**config.mk**
```make
export PLATFORM = asap7
export DESIGN_NAME = coeff_frame_loader
export DESIGN_NICKNAME = d
export VERILOG_FILES = /design/src/rtl/coeff_frame_loader.sv
export SDC_FILE = /design/constraint.sdc
export NUM_CORES = 1
export LEC_CHECK = 0
export BUFFER_PORTS_ARGS = -buffer_cell BUFx4_ASAP7_75t_R
export CAP_MARGIN = 0
export CORE_MARGIN = 3
export CORE_UTILIZATION = 25
export CORNER = TC
export CTS_BUF_LIST = BUFx8_ASAP7_75t_R
export CTS_CLUSTER_DIAMETER = 20
export CTS_CLUSTER_SIZE = 40
export DETAILED_ROUTE_END_ITERATION = 8
export MAX_ROUTING_LAYER = M5
export SYNTH_ARGS = -nofsm -noshare
export SYNTH_HDL_FRONTEND = slang
export SYNTH_SLANG_ARGS = --single-unit
```
**constraint.sdc**
```tcl
# times in ps, capacitances in fF
create_clock -name clk -period 470 [get_ports clk]
set_input_delay 117.5 -clock clk [delete_from_list [all_inputs] [get_ports clk]]
set_output_delay 117.5 -clock clk [all_outputs]
set_load 5 [all_outputs]
```
**src/rtl/coeff_frame_loader.sv**
```systemverilog
// coeff_frame_loader: vsync-aligned 3x3 kernel loader with toggle-strobe shadow writes; COEFF_READBACK_EN adds readback
module coeff_frame_loader #(
  parameter int NUM_COEFF  = 9,
  parameter int COEFF_W    = 16,
  parameter int CENTER_IDX = 4
) (
  input  logic               clk,
  input  logic               rst,
  input  logic               vs_i,
  input  logic [7:0]         addr_i,
  input  logic [31:0]        data_i,
  input  logic               wr_strobe_i,
  output logic               wr_ack_o,
  input  logic               rd_strobe_i,
  output logic               rd_ack_o,
  output logic [31:0]        rd_data_o,
  output logic [COEFF_W-1:0] coeff_o,
  output logic [3:0]         coeff_idx_o,
  output logic               coeff_we_o,
  output logic               busy_o
);
  typedef enum logic [1:0] {IDLE = 2'd0, WAIT_VS = 2'd1, LOAD = 2'd2} state_t;
  localparam logic [3:0] NC   = 4'(NUM_COEFF);
  localparam logic [3:0] LAST = 4'(NUM_COEFF - 1);
  state_t state, state_n;
  logic [COEFF_W-1:0] shadow [NUM_COEFF];
  logic [COEFF_W-1:0] active [NUM_COEFF];
  logic [2:0] wr_q;
  logic vs_q, pending, wr_ack_pend, e_we;
  logic [3:0] idx, e_idx;
  logic [COEFF_W-1:0] e_coeff;
  logic [3:0] widx;
  logic wr_ev, vs_rise, copy, commit, unused_bits;
  assign widx    = addr_i[5:2];
  assign wr_ev   = wr_q[1] ^ wr_q[2];
  assign vs_rise = vs_i & ~vs_q;
  assign copy    = (state == WAIT_VS) && vs_rise;
  assign commit  = wr_ev && (widx == NC);
  always_comb begin
    state_n = state;
    state_n = (state == IDLE)    ? (pending ? WAIT_VS : IDLE) :
              (state == WAIT_VS) ? (vs_rise ? LOAD : WAIT_VS) :
                                   ((idx == LAST) ? IDLE : LOAD);
  end
  always_ff @(posedge clk)
    if (rst) state <= IDLE;
    else     state <= state_n;
  always_ff @(posedge clk) begin
    if (rst) begin
      wr_q        <= '0;
      vs_q        <= 1'b0;
      pending     <= 1'b1;
      wr_ack_pend <= 1'b0;
      wr_ack_o    <= 1'b0;
      idx         <= '0;
      e_we        <= 1'b0;
      e_idx       <= '0;
      e_coeff     <= '0;
      coeff_we_o  <= 1'b0;
      coeff_idx_o <= '0;
      coeff_o     <= '0;
      busy_o      <= 1'b1;
      for (int i = 0; i < NUM_COEFF; i++) begin
        shadow[i] <= (i == CENTER_IDX) ? COEFF_W'(1) : '0;
        active[i] <= (i == CENTER_IDX) ? COEFF_W'(1) : '0;
      end
    end else begin
      wr_q        <= {wr_q[1:0], wr_strobe_i};
      vs_q        <= vs_i;
      wr_ack_pend <= wr_ev;
      wr_ack_o    <= wr_ack_o ^ wr_ack_pend;
      if (wr_ev && widx < NC) shadow[widx] <= data_i[COEFF_W-1:0];
      // a commit landing on the copy edge wins so the newer kernel still loads next frame
      pending <= commit | (pending & ~copy);
      if (copy) begin
        active <= shadow;
        idx    <= '0;
      end else if (state == LOAD) idx <= idx + 4'd1;
      e_we <= (state == LOAD);
      if (state == LOAD) begin
        e_idx   <= idx;
        e_coeff <= active[idx];
      end
      coeff_we_o  <= e_we;
      coeff_idx_o <= e_idx;
      coeff_o     <= e_coeff;
      busy_o      <= pending | (state != IDLE) | e_we | coeff_we_o;
    end
  end
`ifdef COEFF_READBACK_EN
  logic [2:0] rd_q;
  logic rd_ev, rd_ack_pend;
  assign rd_ev       = rd_q[1] ^ rd_q[2];
  assign unused_bits = ^{addr_i[7:6], addr_i[1:0], data_i[31:COEFF_W]};
  always_ff @(posedge clk) begin
    if (rst) begin
      rd_q        <= '0;
      rd_ack_pend <= 1'b0;
      rd_ack_o    <= 1'b0;
      rd_data_o   <= '0;
    end else begin
      rd_q        <= {rd_q[1:0], rd_strobe_i};
      rd_ack_pend <= rd_ev;
      rd_ack_o    <= rd_ack_o ^ rd_ack_pend;
      if (rd_ev)
        rd_data_o <= (widx < NC)  ? 32'(shadow[widx]) :
                     (widx == NC) ? {29'b0, pending, state} : 32'b0;
    end
  end
`else
  assign unused_bits = ^{addr_i[7:6], addr_i[1:0], data_i[31:COEFF_W], rd_strobe_i};
  assign rd_ack_o    = 1'b0;
  assign rd_data_o   = '0;
`endif
endmodule

```
==> results.md, run 1 <==
* **Detailed Route WL** 4490 um
* **final layout net count** 1,566
* **worst setup path class** reg -> reg
* **actual slew at the worst max-slew pin** 294 ps
* **Sw Share** 25.3%
* **residual DRC count** 0
* **Placement Setup Slack** 101 ps
* **placed wire-length estimate** 2710 um
* **number of fill cells** 3,484
* **most frequent standard cell in the layout excluding fill and tap cells** DFFHQNx1
* **worst hold margin** 46.8 ps
* **Post-Syn Area per Cell** 0.136 sq um
* **kind of launch point of the worst setup path** flip-flop
* **global-route congestion overflow total** 0
* **vias per cell** 7.30
* **Max Slew Vio Count** 0
* **Total Neg Setup Slack** 0 ps
* **final worst slack** 105 ps
* **Max Cap Viol** 0
* **sequential cell fraction of total power** 63.2%
* **count of yosys warnings during synthesis** 1
* **clock tree from TritonCTS** built
* **antenna fix cells** 0
* **post-synthesis share of cell area spent on full adders, half adders and majority gates** 0%
* **complex-gate fraction of the synthesized area** 21.7%
* **insertion delay to the later sink of the worst-skew pair** 89 ps
* **CTS Root Buffer Type** BUFx8
* **count of nets left with antenna violations after detail routing** 0
* **number of post-CTS setup repair buffers** 0
* **xor and xnor fraction of the mapped netlist area** 0.308%
* **total via count after detailed routing** 13,100
* **worst path arrival time** 451 ps
* **core outline area** 842 sq um
* **via count of the first global-routing pass** 11,200
* **highest fanout seen on the critical path** 29
* **Vert. Die Dim** 35.2 um
* **layout overhead on the synthesized area** 2.13%
* **die width** 35.2 um
* **placer's final routability congestion estimate** 0.550
* **number of gates resized after CTS** 0
* **Pre-antenna DRT Iters** 5
* **result of the run** completed
* **share of the clock period used by the worst path** 77.8%
* **Worst Hold Class** reg -> reg
* **power per cell area** 6810 nW/um^2
* **fraction of the mapped netlist area in simple logic gates** 20.2%
* **f_max** 2.74 GHz
* **GRT Overall Usage** 5.43%
* **Hold Violations, Final** 0
* **clock-pin slew on the worst setup and hold paths** 39 ps
* **main combinational cell family by area after synthesis** compound AO/OA/AOI/OAI gates
* **number of buffers on the longest clock path** 3
* **effective utilization at floorplan** 25.3%
* **total number of clock tree sinks** 344
* **dominant cell type by area after synthesis** DFFHQNx1
* **final worst clock skew** 8.56 ps
* **Total Die Area** 1240 sq um
* **number of endpoints failing setup at the final stage** 0
* **dominant cells by area after synthesis** DFFHQNx1, OA211x2, NAND2x1
* **commonest cells after routing, fill and taps aside** DFFHQNx1, OA211x2, NAND2x1
* **Seq cells post-synth** 344
* **final design utilization** 25.8%
* **static leakage** 200 nW
* **post-synthesis instance area** 213 sq um
* **element type at the critical path end** flip-flop
* **count of cell types in the netlist** 27
* **RSZ-0062 raised after global routing** false
* **number of DRC markers after the initial detailed-route iteration** 395
* **number of H-tree branching levels** 1
* **fraction of post-synthesis cell area in the top cell type by area** 47.1%
* **number of buffers created by CTS** 12
* **Psw** 0.000375 W
* **Synth Instances** 1,571
* **Combinational Power Share** 12.9%
* **share of power burned in the clock network** 23.9%
* **VDD IR-drop max** 0.00279 V
* **first-pass GRT wire length** 6600 um
* **IO Pins** 101
* **post-synthesis sequential area ratio** 47.1%
* **largest net degree at the start of global routing** 153
* **time the final worst path needs with I/O delays and setup** 365 ps
* **Crit path required time** 556 ps
* **CTS Hold Bufs** 0
* **Wirelength per Cell** 2.51 um
* **Power Internal** 0.00111 W
* **count of input and output buffers** 46
* **number of cell rows** 107
* **worst-case headroom to the max-slew limit** 8.06%
* **fraction of layout instances using a drive strength above 1** 33.2%
[layer usage]
| metal | routed length (um) | GRT usage, % |
|---|---|---|
| M2 | 1880 | 9.96 |
| M3 | 2120 | 8.31 |
| M4 | 324 | 0.956 |
| M5 | 164 | 0.999 |
| M6 | 0 | - |
| M7 | 0 | - |
[path summary, 6_finish.rpt]
check | from | to | slack, ps | depth (start not counted)
hold / removal | e_idx[3]$_SDFFE_PP0P_ | coeff_idx_o[3]$_SDFF_PP0_ | 47 | 1
hold reg to reg | e_idx[3]$_SDFFE_PP0P_ | coeff_idx_o[3]$_SDFF_PP0_ | 47 | 1
setup / recovery | idx[0]$_SDFFE_PP0P_ | e_coeff[3]$_SDFFE_PP0P_ | 105 | 5
setup reg to reg | idx[0]$_SDFFE_PP0P_ | e_coeff[3]$_SDFFE_PP0P_ | 105 | 5
[sequential cells by signal (all words and copies together) (netlist names), 2 cells and up]
register / flops
active: 144
wr_q: 3
coeff_idx_o: 4
idx: 4
state: 2
e_idx: 4
coeff_o: 16
shadow: 144
e_coeff: 16
[metrics by stage]
step | cell area, sq um | std cells | power [W]
global placement | 215 | 1775 | 0.00117
floorplan | 215 | 1603 | 0.00115
detailed placement | 215 | 1775 | 0.00117
finish | 218 | 1792 | 0.00148
global route | 218 | 1792 | 0.00152
CTS | 218 | 1792 | 0.00149
[worst max-delay path: stages, from the launching register on]
cell and delay, ps:
DFFHQNx3 116, INVx1 80, BUFx3 63, AO21x1 31, AOI221x1 20, OA211x2 41
[power groups by stage]
| stage | combinational, W | sequential, W | clock [W] |
|---|---|---|---|
| 2_1_floorplan | 0.000175 | 0.000973 | 0 |
| 3_3_place_gp | 0.000189 | 0.000977 | 0 |
| 3_5_place_dp | 0.000190 | 0.000978 | 0 |
| 4_1_cts | 0.000191 | 0.000938 | 0.000361 |
| 5_1_grt | 0.000202 | 0.000939 | 0.000382 |
| 6_report | 0.000191 | 0.000937 | 0.000354 |
[kinds of logic (layout without fill, tap and decap cells)]
kind of cell           Yosys count  after routing
AO/OA/AOI/OAI                  392            392
XOR/XNOR                         4              4
buffers and inverters          350            271
flip-flops                     344            344
other                            1             33
AND/OR/NAND/NOR                480            480
[cell usage after synthesis, drive strengths merged]
master  count
OR4         3
OR2        33
TIELO       1
AND2       42
AOI221     16
NAND2     324
XOR2        1
OA22        2
OA211     335
AND4       20
XNOR2       3
NOR2       25
INV       181
BUF       169
AND3        5
DFFHQN    344
OR5        25
OR3         3
AOI211      1
AO21       37
OAI21       1
[final cells by class]
class | instances | area (sq um) | area share [%]
multi-input combinational | 876 | 89.9 | 41.3
tie | 33 | 1.44 | 0.663
inverter | 181 | 7.98 | 3.66
tap | 268 | 7.81 | 3.59
clock buffer | 13 | 2.27 | 1.04
clock inverter | 4 | 0.350 | 0.161
sequential | 344 | 100 | 46.1
timing repair buffer | 73 | 7.58 | 3.48
No activity file was read; power rests on OpenSTA's default activity.
==> run 2: changes to the inputs <==
- ABC_AREA: not set -> 1
- clock period: 470 -> 345 ps (I/O delays scaled with it)
==> run 2 against run 1 <==
Clock power grew 38%; clock skew up 2.9 ps; setup slack got worse by 100 ps; synthesized cell count grew 9.0%; critical path depth increased by 1; area after synthesis up 9.1%; register-to-register slack worse by 100 ps; first-iteration DRC count decreased by 52%.
==> results.md, run 2 <==
* **result of the run** completed, unchanged
* **GRT Overall Usage** 5.87%, was 5.43%
* **highest fanout seen on the critical path** 82, was 29
* **commonest cells after routing, fill and taps aside** AOI21x1, DFFHQNx1, OAI21x1, was DFFHQNx1, OA211x2, NAND2x1
* **most frequent standard cell in the layout excluding fill and tap cells** AOI21x1, was DFFHQNx1
* **most common cell in the netlist** AOI21x1, was DFFHQNx1
* **Post-Syn Area per Cell** 0.136 sq um, about the same
* **via count of the first global-routing pass** 13,100, was 11,200
* **kind of launch point of the worst setup path** flip-flop, unchanged
* **commonest cells in the synthesized netlist** AOI21x1, DFFHQNx1, OAI21x1, AO21x1, INVx1, was DFFHQNx1, OA211x2, NAND2x1, INVx1, BUFx2
* **RSZ-0062 raised after global routing** false, unchanged
* **Seq cells post-synth** 344, unchanged
* **total number of clock tree sinks** 344, unchanged
* **post-synthesis sequential area ratio** 43.1%, was 47.1%
* **element type at the critical path end** flip-flop, unchanged
* **CTS Hold Bufs** 0, unchanged
* **total via count after detailed routing** 14,300, was 13,100
* **share of the clock period used by the worst path** 99.4%, was 77.8%
* **number of buffers created by CTS** 12, unchanged
* **CTS Root Buffer Type** BUFx8, unchanged
* **proportion of synthesized flip-flops having asynchronous set or reset** 0%, unchanged
* **count of non-filler cells in the finished layout** 1,960, was 1,792
* **Crit path required time** 415 ps, was 556 ps
* **Total Neg Setup Slack** 0 ps, unchanged
* **count of nets left with antenna violations after detail routing** 0, unchanged
* **clock tree from TritonCTS** built, unchanged
* **number of H-tree branching levels** 1, unchanged
* **Placement Setup Slack** 29.4 ps, was 101 ps
* **worst setup path class** reg -> reg, unchanged
* **Wirelength per Cell** 2.63 um, was 2.51 um
* **Max Slew Vio Count** 0, unchanged
* **fraction of post-synthesis cell area in the top cell type by area** 43.1%, was 47.1%
* **count of placed standard cells including taps** 1,943, was 1,775
* **post-route total power** 0.00227 W, was 0.00148 W
* **dominant cell type by area after synthesis** DFFHQNx1, unchanged
* **placed wire-length estimate** 3570 um, was 2710 um
* **number of cell rows** 112, was 107
* **worst-case headroom to the max-slew limit** 29.8%, was 8.06%
* **global-route congestion overflow total** 0, unchanged
* **static leakage** 210 nW, was 200 nW
* **VDD IR-drop max** 0.00420 V, was 0.00279 V
* **count of input and output buffers** 46, unchanged
* **insertion delay to the later sink of the worst-skew pair** 91 ps, was 89 ps
* **number of endpoints failing setup at the final stage** 0, unchanged
* **antenna fix cells** 0, unchanged
* **f_max** 2.92 GHz, was 2.74 GHz
* **number of gates resized after CTS** 0, unchanged
* **Synth Instances** 1,712, was 1,571
* **registers with the highest flip-flop counts** active x144, shadow x144, unchanged
* **placer's final routability congestion estimate** 0.584, was 0.550
* **die width** 36.5 um, was 35.2 um
* **effective utilization at floorplan** 25.2%, was 25.3%
* **final worst clock skew** 11.5 ps, was 8.56 ps
* **Hold Violations, Final** 0, unchanged
* **residual DRC count** 0, unchanged
* **fraction of layout instances using a drive strength above 1** 15.7%, was 33.2%
* **core outline area** 921 sq um, was 842 sq um
* **Pre-antenna DRT Iters** 4, was 5
* **IO Pins** 101, unchanged
* **Vert. Die Dim** 36.5 um, was 35.2 um
* **dominant cells by area after synthesis** DFFHQNx1, AOI21x1, OAI21x1, was DFFHQNx1, OA211x2, NAND2x1
* **worst path arrival time** 413 ps, was 451 ps
* **first-pass GRT wire length** 7790 um, was 6600 um
* **final design utilization** 26.3%, was 25.8%
* **clock-pin slew on the worst setup and hold paths** 39 ps, about the same
* **count of cell types in the netlist** 32, was 27
* **number of post-CTS setup repair buffers** 0, unchanged
* **Total Die Area** 1330 sq um, was 1240 sq um
* **layout overhead on the synthesized area** 3.99%, was 2.13%
* **time the final worst path needs with I/O delays and setup** 343 ps, was 365 ps
* **Worst Hold Class** in -> reg, was reg -> reg
* **Detailed Route WL** 5150 um, was 4490 um
* **vias per cell** 7.30, about the same
* **Primary FF master, synth** DFFHQNx1, unchanged
* **number of buffers on the longest clock path** 3, unchanged
* **power per cell area** 9400 nW/um^2, was 6810 nW/um^2
* **count of yosys warnings during synthesis** 1, unchanged
* **Max Cap Viol** 0, unchanged
* **final worst slack** 1.95 ps, was 105 ps
* **number of DRC markers after the initial detailed-route iteration** 189, was 395
* **largest net degree at the start of global routing** 83, was 153
* **actual slew at the worst max-slew pin** 225 ps, was 294 ps
* **post-synthesis instance area** 233 sq um, was 213 sq um
* **final layout net count** 1,721, was 1,566
==> run 2: cell count changes after synthesis, sizes merged, moves of 67 or more <==
cell / before / now
OA211: 335 / 1
NAND2: 324 / 80
OA21: 0 / 67
AOI21: 0 / 354
OAI21: 1 / 163
AO21: 37 / 161
==> run 2: layout make-up <==
class	count	area (sq um)
clock buffers	13	2.27
clock inverters	4	0.350
fillers	3894	679
inverters	158	7.09
multi-input cells	1021	110
flip-flops and latches	344	100
well taps	281	8.19
tie cells	33	1.44
repair buffers	106	11.9
==> run 2: power breakdown <==
part | switching [W] | total [W] | internal [W] | leakage [nW]
Sequential | 0.0000460 | 0.00133 | 0.00128 | 76.0
Combinational | 0.000292 | 0.000454 | 0.000162 | 130
Clock | 0.000352 | 0.000490 | 0.000139 | 3.51
Total | 0.000690 | 0.00227 | 0.00158 | 210
==> run 2: metrics by stage <==
step | hold WS, ps | cell area [sq um]
4_1_cts | 16.7 | 242
3_3_place_gp | 51.0 | 239
3_5_place_dp | 50.8 | 239
6_report | 20.7 | 242
2_1_floorplan | 48.9 | 234
5_1_grt | 15.8 | 242
==> run 2: routing by layer <==
layer  global-route usage [%]  routed length [um]  part of all wire, %  vias to the layer above
M1                          -                   -                    -                     5530
M2                       11.5                2300                   45                     8141
M3                       8.30                2270                   44                      585
M4                       1.42                 449                  8.7                       54
M5                      0.755                 132                  2.6                        0
M6                          -                   0                    0                        0
M7                          -                   0                    0                        -
==> run 2: worst paths after layout <==
kind | startpoint | endpoint | slack (ps) | depth (start not counted)
max | state[1]$_SDFF_PP0_ | active[114]$_SDFFE_PP0P_ | 2 | 6
min | wr_strobe_i | wr_q[0]$_SDFF_PP0_ | 21 | 2
max reg2reg | state[1]$_SDFF_PP0_ | active[114]$_SDFFE_PP0P_ | 2 | 6
min reg2reg | shadow[101]$_SDFFE_PP0P_ | active[101]$_SDFFE_PP0P_ | 47 | 1
==> run 2: cells by family (layout without fill, tap and decap cells) <==
kind of cell / count (synthesis) / count (layout) / synth area share (%)
compound gates: 750 / 750 / 35.2
xor+xnor: 2 / 2 / 0.138
buf+inv: 346 / 281 / 9.44
flops: 344 / 344 / 43.1
other cells: 1 / 33 / 0.0188
simple gates: 269 / 269 / 12.0
==> run 2: critical path, cell delays in order (launching register included) <==
cell and delay [ps]:
DFFHQNx1 66, INVx1 24, NOR2x1 24, NAND2x1 24
BUFx24 35, BUFx3 67, AOI21x1 17
==> run 3: changes to the inputs <==
- ABC_AREA: 1 -> 0
- GPL_TIMING_DRIVEN: not set -> 0
==> run 3 against run 2 <==
Setup slack improved by 32 ps; largest power group unchanged; cell area decreased by 5.1%; total power decreased by 8.9%; sequential share of layout area increased by 2.2 points; maximum frequency increased by 10%; hold slack got worse by 5.2 ps; non-clock buffer count increased by 108; via count decreased by 0.38%; combinational power decreased by 32%; largest cell class is now flip-flops and latches.
==> results.md, run 3 (same netlist as run 1, synthesis figures left out) <==
* **worst r2r src** state[1]$_SDFF_PP0_, unchanged
* **core outline area** 842 sq um, was 921 sq um
* **layout overhead on the synthesized area** 7.65%, was 3.99%
* **clock tree from TritonCTS** built, unchanged
* **number of DRC markers after the initial detailed-route iteration** 368, was 189
* **number of cell rows** 107, was 112
* **share of the clock period used by the worst path** 90.3%, was 99.4%
* **final layout net count** 1,707, was 1,721
* **f_max** 3.21 GHz, was 2.92 GHz
* **Hold Violations, Final** 0, unchanged
* **count of placed standard cells including taps** 1,916, was 1,943
* **largest net degree at the start of global routing** 41, was 83
* **final design utilization** 27.2%, was 26.3%
* **worst path arrival time** 387 ps, was 413 ps
* **CTS Root Buffer Type** BUFx8, unchanged
* **time the final worst path needs with I/O delays and setup** 311 ps, was 343 ps
* **power per cell area** 9030 nW/um^2, was 9400 nW/um^2
* **R2R Setup Slk** 34 ps, was 2 ps
* **CTS Hold Bufs** 0, unchanged
* **placed wire-length estimate** 4250 um, was 3570 um
* **residual DRC count** 0, unchanged
* **final worst slack** 33.5 ps, was 1.95 ps
* **number of H-tree branching levels** 1, unchanged
* **total via count after detailed routing** 14,300, about the same
* **global-route congestion overflow total** 0, unchanged
* **fraction of layout instances using a drive strength above 1** 38.8%, was 15.7%
* **Worst Hold Class** in -> reg, unchanged
* **number of buffers created by CTS** 12, unchanged
* **Wirelength per Cell** 2.94 um, was 2.63 um
* **first-pass GRT wire length** 7960 um, was 7790 um
* **number of cells on the worst reg-to-reg path** 6, unchanged
* **Final Instance Area** 229 sq um, was 242 sq um
* **Max Slew Vio Count** 0, unchanged
* **crit-path max cell delay** 78 ps, was 67 ps
* **Total Neg Setup Slack** 0 ps, unchanged
* **number of fill cells** 3,693, was 3,894
* **insertion delay to the later sink of the worst-skew pair** 92 ps, was 91 ps
* **RSZ-0062 raised after global routing** false, unchanged
* **Max Cap Viol** 0, unchanged
* **M4 wire length** 485 um, was 449 um
* **result of the run** completed, unchanged
* **count of input and output buffers** 45, was 46
* **effective utilization at floorplan** 25.3%, was 25.2%
* **number of buffers on the longest clock path** 3, unchanged
* **via count of the first global-routing pass** 12,500, was 13,100
* **min-delay src** vs_i, was wr_strobe_i
* **CP cell instances** INVx1 > OR4x1 > BUFx2 > BUFx3 > NAND2x1 > OA211x2, was INVx1 > NOR2x1 > NAND2x1 > BUFx24 > BUFx3 > AOI21x1
* **Buf/Inv on CP** 3, unchanged
* **amount of wire on M3 after detailed routing** 2710 um, was 2270 um
* **worst setup path class** reg -> reg, unchanged
* **Crit Reg-Reg Endpoint** active[41]$_SDFFE_PP0P_, was active[114]$_SDFFE_PP0P_
* **Placement Setup Slack** 31.6 ps, was 29.4 ps
* **VDD IR-drop max** 0.00399 V, was 0.00420 V
* **final worst clock skew** 12.9 ps, was 11.5 ps
* **element type at the critical path end** flip-flop, unchanged
* **Vert. Die Dim** 35.2 um, was 36.5 um
* **number of logic stages on the critical path including buffering** 6, unchanged
* **static leakage** 222 nW, was 210 nW
* **total cell area at the placement stage** 227 sq um, was 239 sq um
* **M2 routed wirelength after detailed routing** 2280 um, was 2300 um
* **hold-critical path endpoint** vs_q$_SDFF_PP0_, was wr_q[0]$_SDFF_PP0_
* **actual slew at the worst max-slew pin** 78.1 ps, was 225 ps
* **Detailed Route WL** 5670 um, was 5150 um
* **total number of clock tree sinks** 344, unchanged
* **number of cells on the worst hold path** 2, unchanged
* **number of endpoints failing setup at the final stage** 0, unchanged
* **number of gates resized after CTS** 0, unchanged
* **placer's final routability congestion estimate** 0.663, was 0.584
* **Crit path required time** 420 ps, was 415 ps
* **cell with the biggest individual delay on the critical path** DFFHQNx1, was BUFx3
* **die width** 35.2 um, was 36.5 um
* **Total Die Area** 1240 sq um, was 1330 sq um
* **count of nets left with antenna violations after detail routing** 0, unchanged
* **worst-case headroom to the max-slew limit** 75.6%, was 29.8%
* **number of post-CTS setup repair buffers** 0, unchanged
* **antenna fix cells** 0, unchanged
* **highest fanout seen on the critical path** 10, was 82
* **registers with the highest flip-flop counts** active x144, shadow x144, unchanged
* **commonest cells after routing, fill and taps aside** DFFHQNx1, OA211x2, NAND2x1, was AOI21x1, DFFHQNx1, OAI21x1
* **IO Pins** 101, unchanged
* **most frequent standard cell in the layout excluding fill and tap cells** DFFHQNx1, was AOI21x1
* **vias per cell** 7.39, was 7.30
* **kind of launch point of the worst setup path** flip-flop, unchanged
* **Pre-antenna DRT Iters** 4, unchanged
* **count of non-filler cells in the finished layout** 1,930, was 1,960
* **clock-pin slew on the worst setup and hold paths** 49 ps, was 39 ps
* **GRT Overall Usage** 6.83%, was 5.87%
* **largest delay contributor family on the critical path** buffers and inverters, unchanged
## run 3: cell count changes in the layout (fill, tap and decap cells not counted), moves of 32 or more
| cell | previous run | this run |
|---|---|---|
| AO21x1 | 161 | 37 |
| AOI21x1 | 354 | 0 |
| BUFx2 | 0 | 105 |
| NAND2x1 | 75 | 324 |
| NAND3x1 | 48 | 0 |
| NOR2x1 | 61 | 25 |
| OA211x2 | 1 | 335 |
| OA21x2 | 67 | 0 |
| OAI21x1 | 163 | 1 |
| OR2x2 | 1 | 33 |
## run 3: per-stage QoR
step                      hold slack [ps]  total power, W
final                                15.4         0.00207
after global routing                 12.0         0.00212
after detailed placement             50.4         0.00164
after floorplan                      48.6         0.00156
after global placement               49.1         0.00164
after CTS                            16.8         0.00207
## run 3: where the power goes
| group | switching, W | internal, W |
|---|---|---|
| clock | 0.000348 | 0.000137 |
| combinational | 0.000170 | 0.000139 |
| sequential | 0.0000305 | 0.00125 |
| total | 0.000549 | 0.00152 |
## run 3: how the worst max path moves through the flow
stage	slack, ps	from	endpoint
final	34	state[1]$_SDFF_PP0_	active[41]$_SDFFE_PP0P_
after global routing	24	state[1]$_SDFF_PP0_	active[40]$_SDFFE_PP0P_
after CTS	37	state[1]$_SDFF_PP0_	active[41]$_SDFFE_PP0P_
after detailed placement	32	vs_i	active[41]$_SDFFE_PP0P_
after global placement	34	vs_i	active[86]$_SDFFE_PP0P_
after floorplan	77	addr_i[5]	shadow[123]$_SDFFE_PP0P_
## run 3: area by class of cell
cell class | instances | area [sq um] | area share, %
tie | 33 | 1.44 | 0.629
tap | 268 | 7.81 | 3.41
clock buffer | 13 | 2.27 | 0.991
timing repair buffer | 45 | 4.59 | 2.00
sequential | 344 | 100 | 43.7
clock inverter | 1 | 0.219 | 0.0953
inverter | 181 | 7.93 | 3.46
buffer | 169 | 14.9 | 6.51
multi-input combinational | 876 | 89.9 | 39.2
## run 3: layer usage
metal / vias up / track usage [%] / part of all wire, %
M7: - / - / 0
M4: 92 / 1.05 / 8.5
M6: 0 / - / 0
M2: 7991 / 12.3 / 40
M5: 0 / 1.28 / 3.5
M3: 774 / 10.8 / 48
M1: 5399 / - / -
## run 3: worst reg2reg max path, delay by kind of cell (launching register included)
kind | cells | stage delay (ps)
AOI/OAI and AO/OA | 1 | 28
buffers and inverters | 3 | 123
DFF | 1 | 78
and+or+nand+nor | 2 | 71
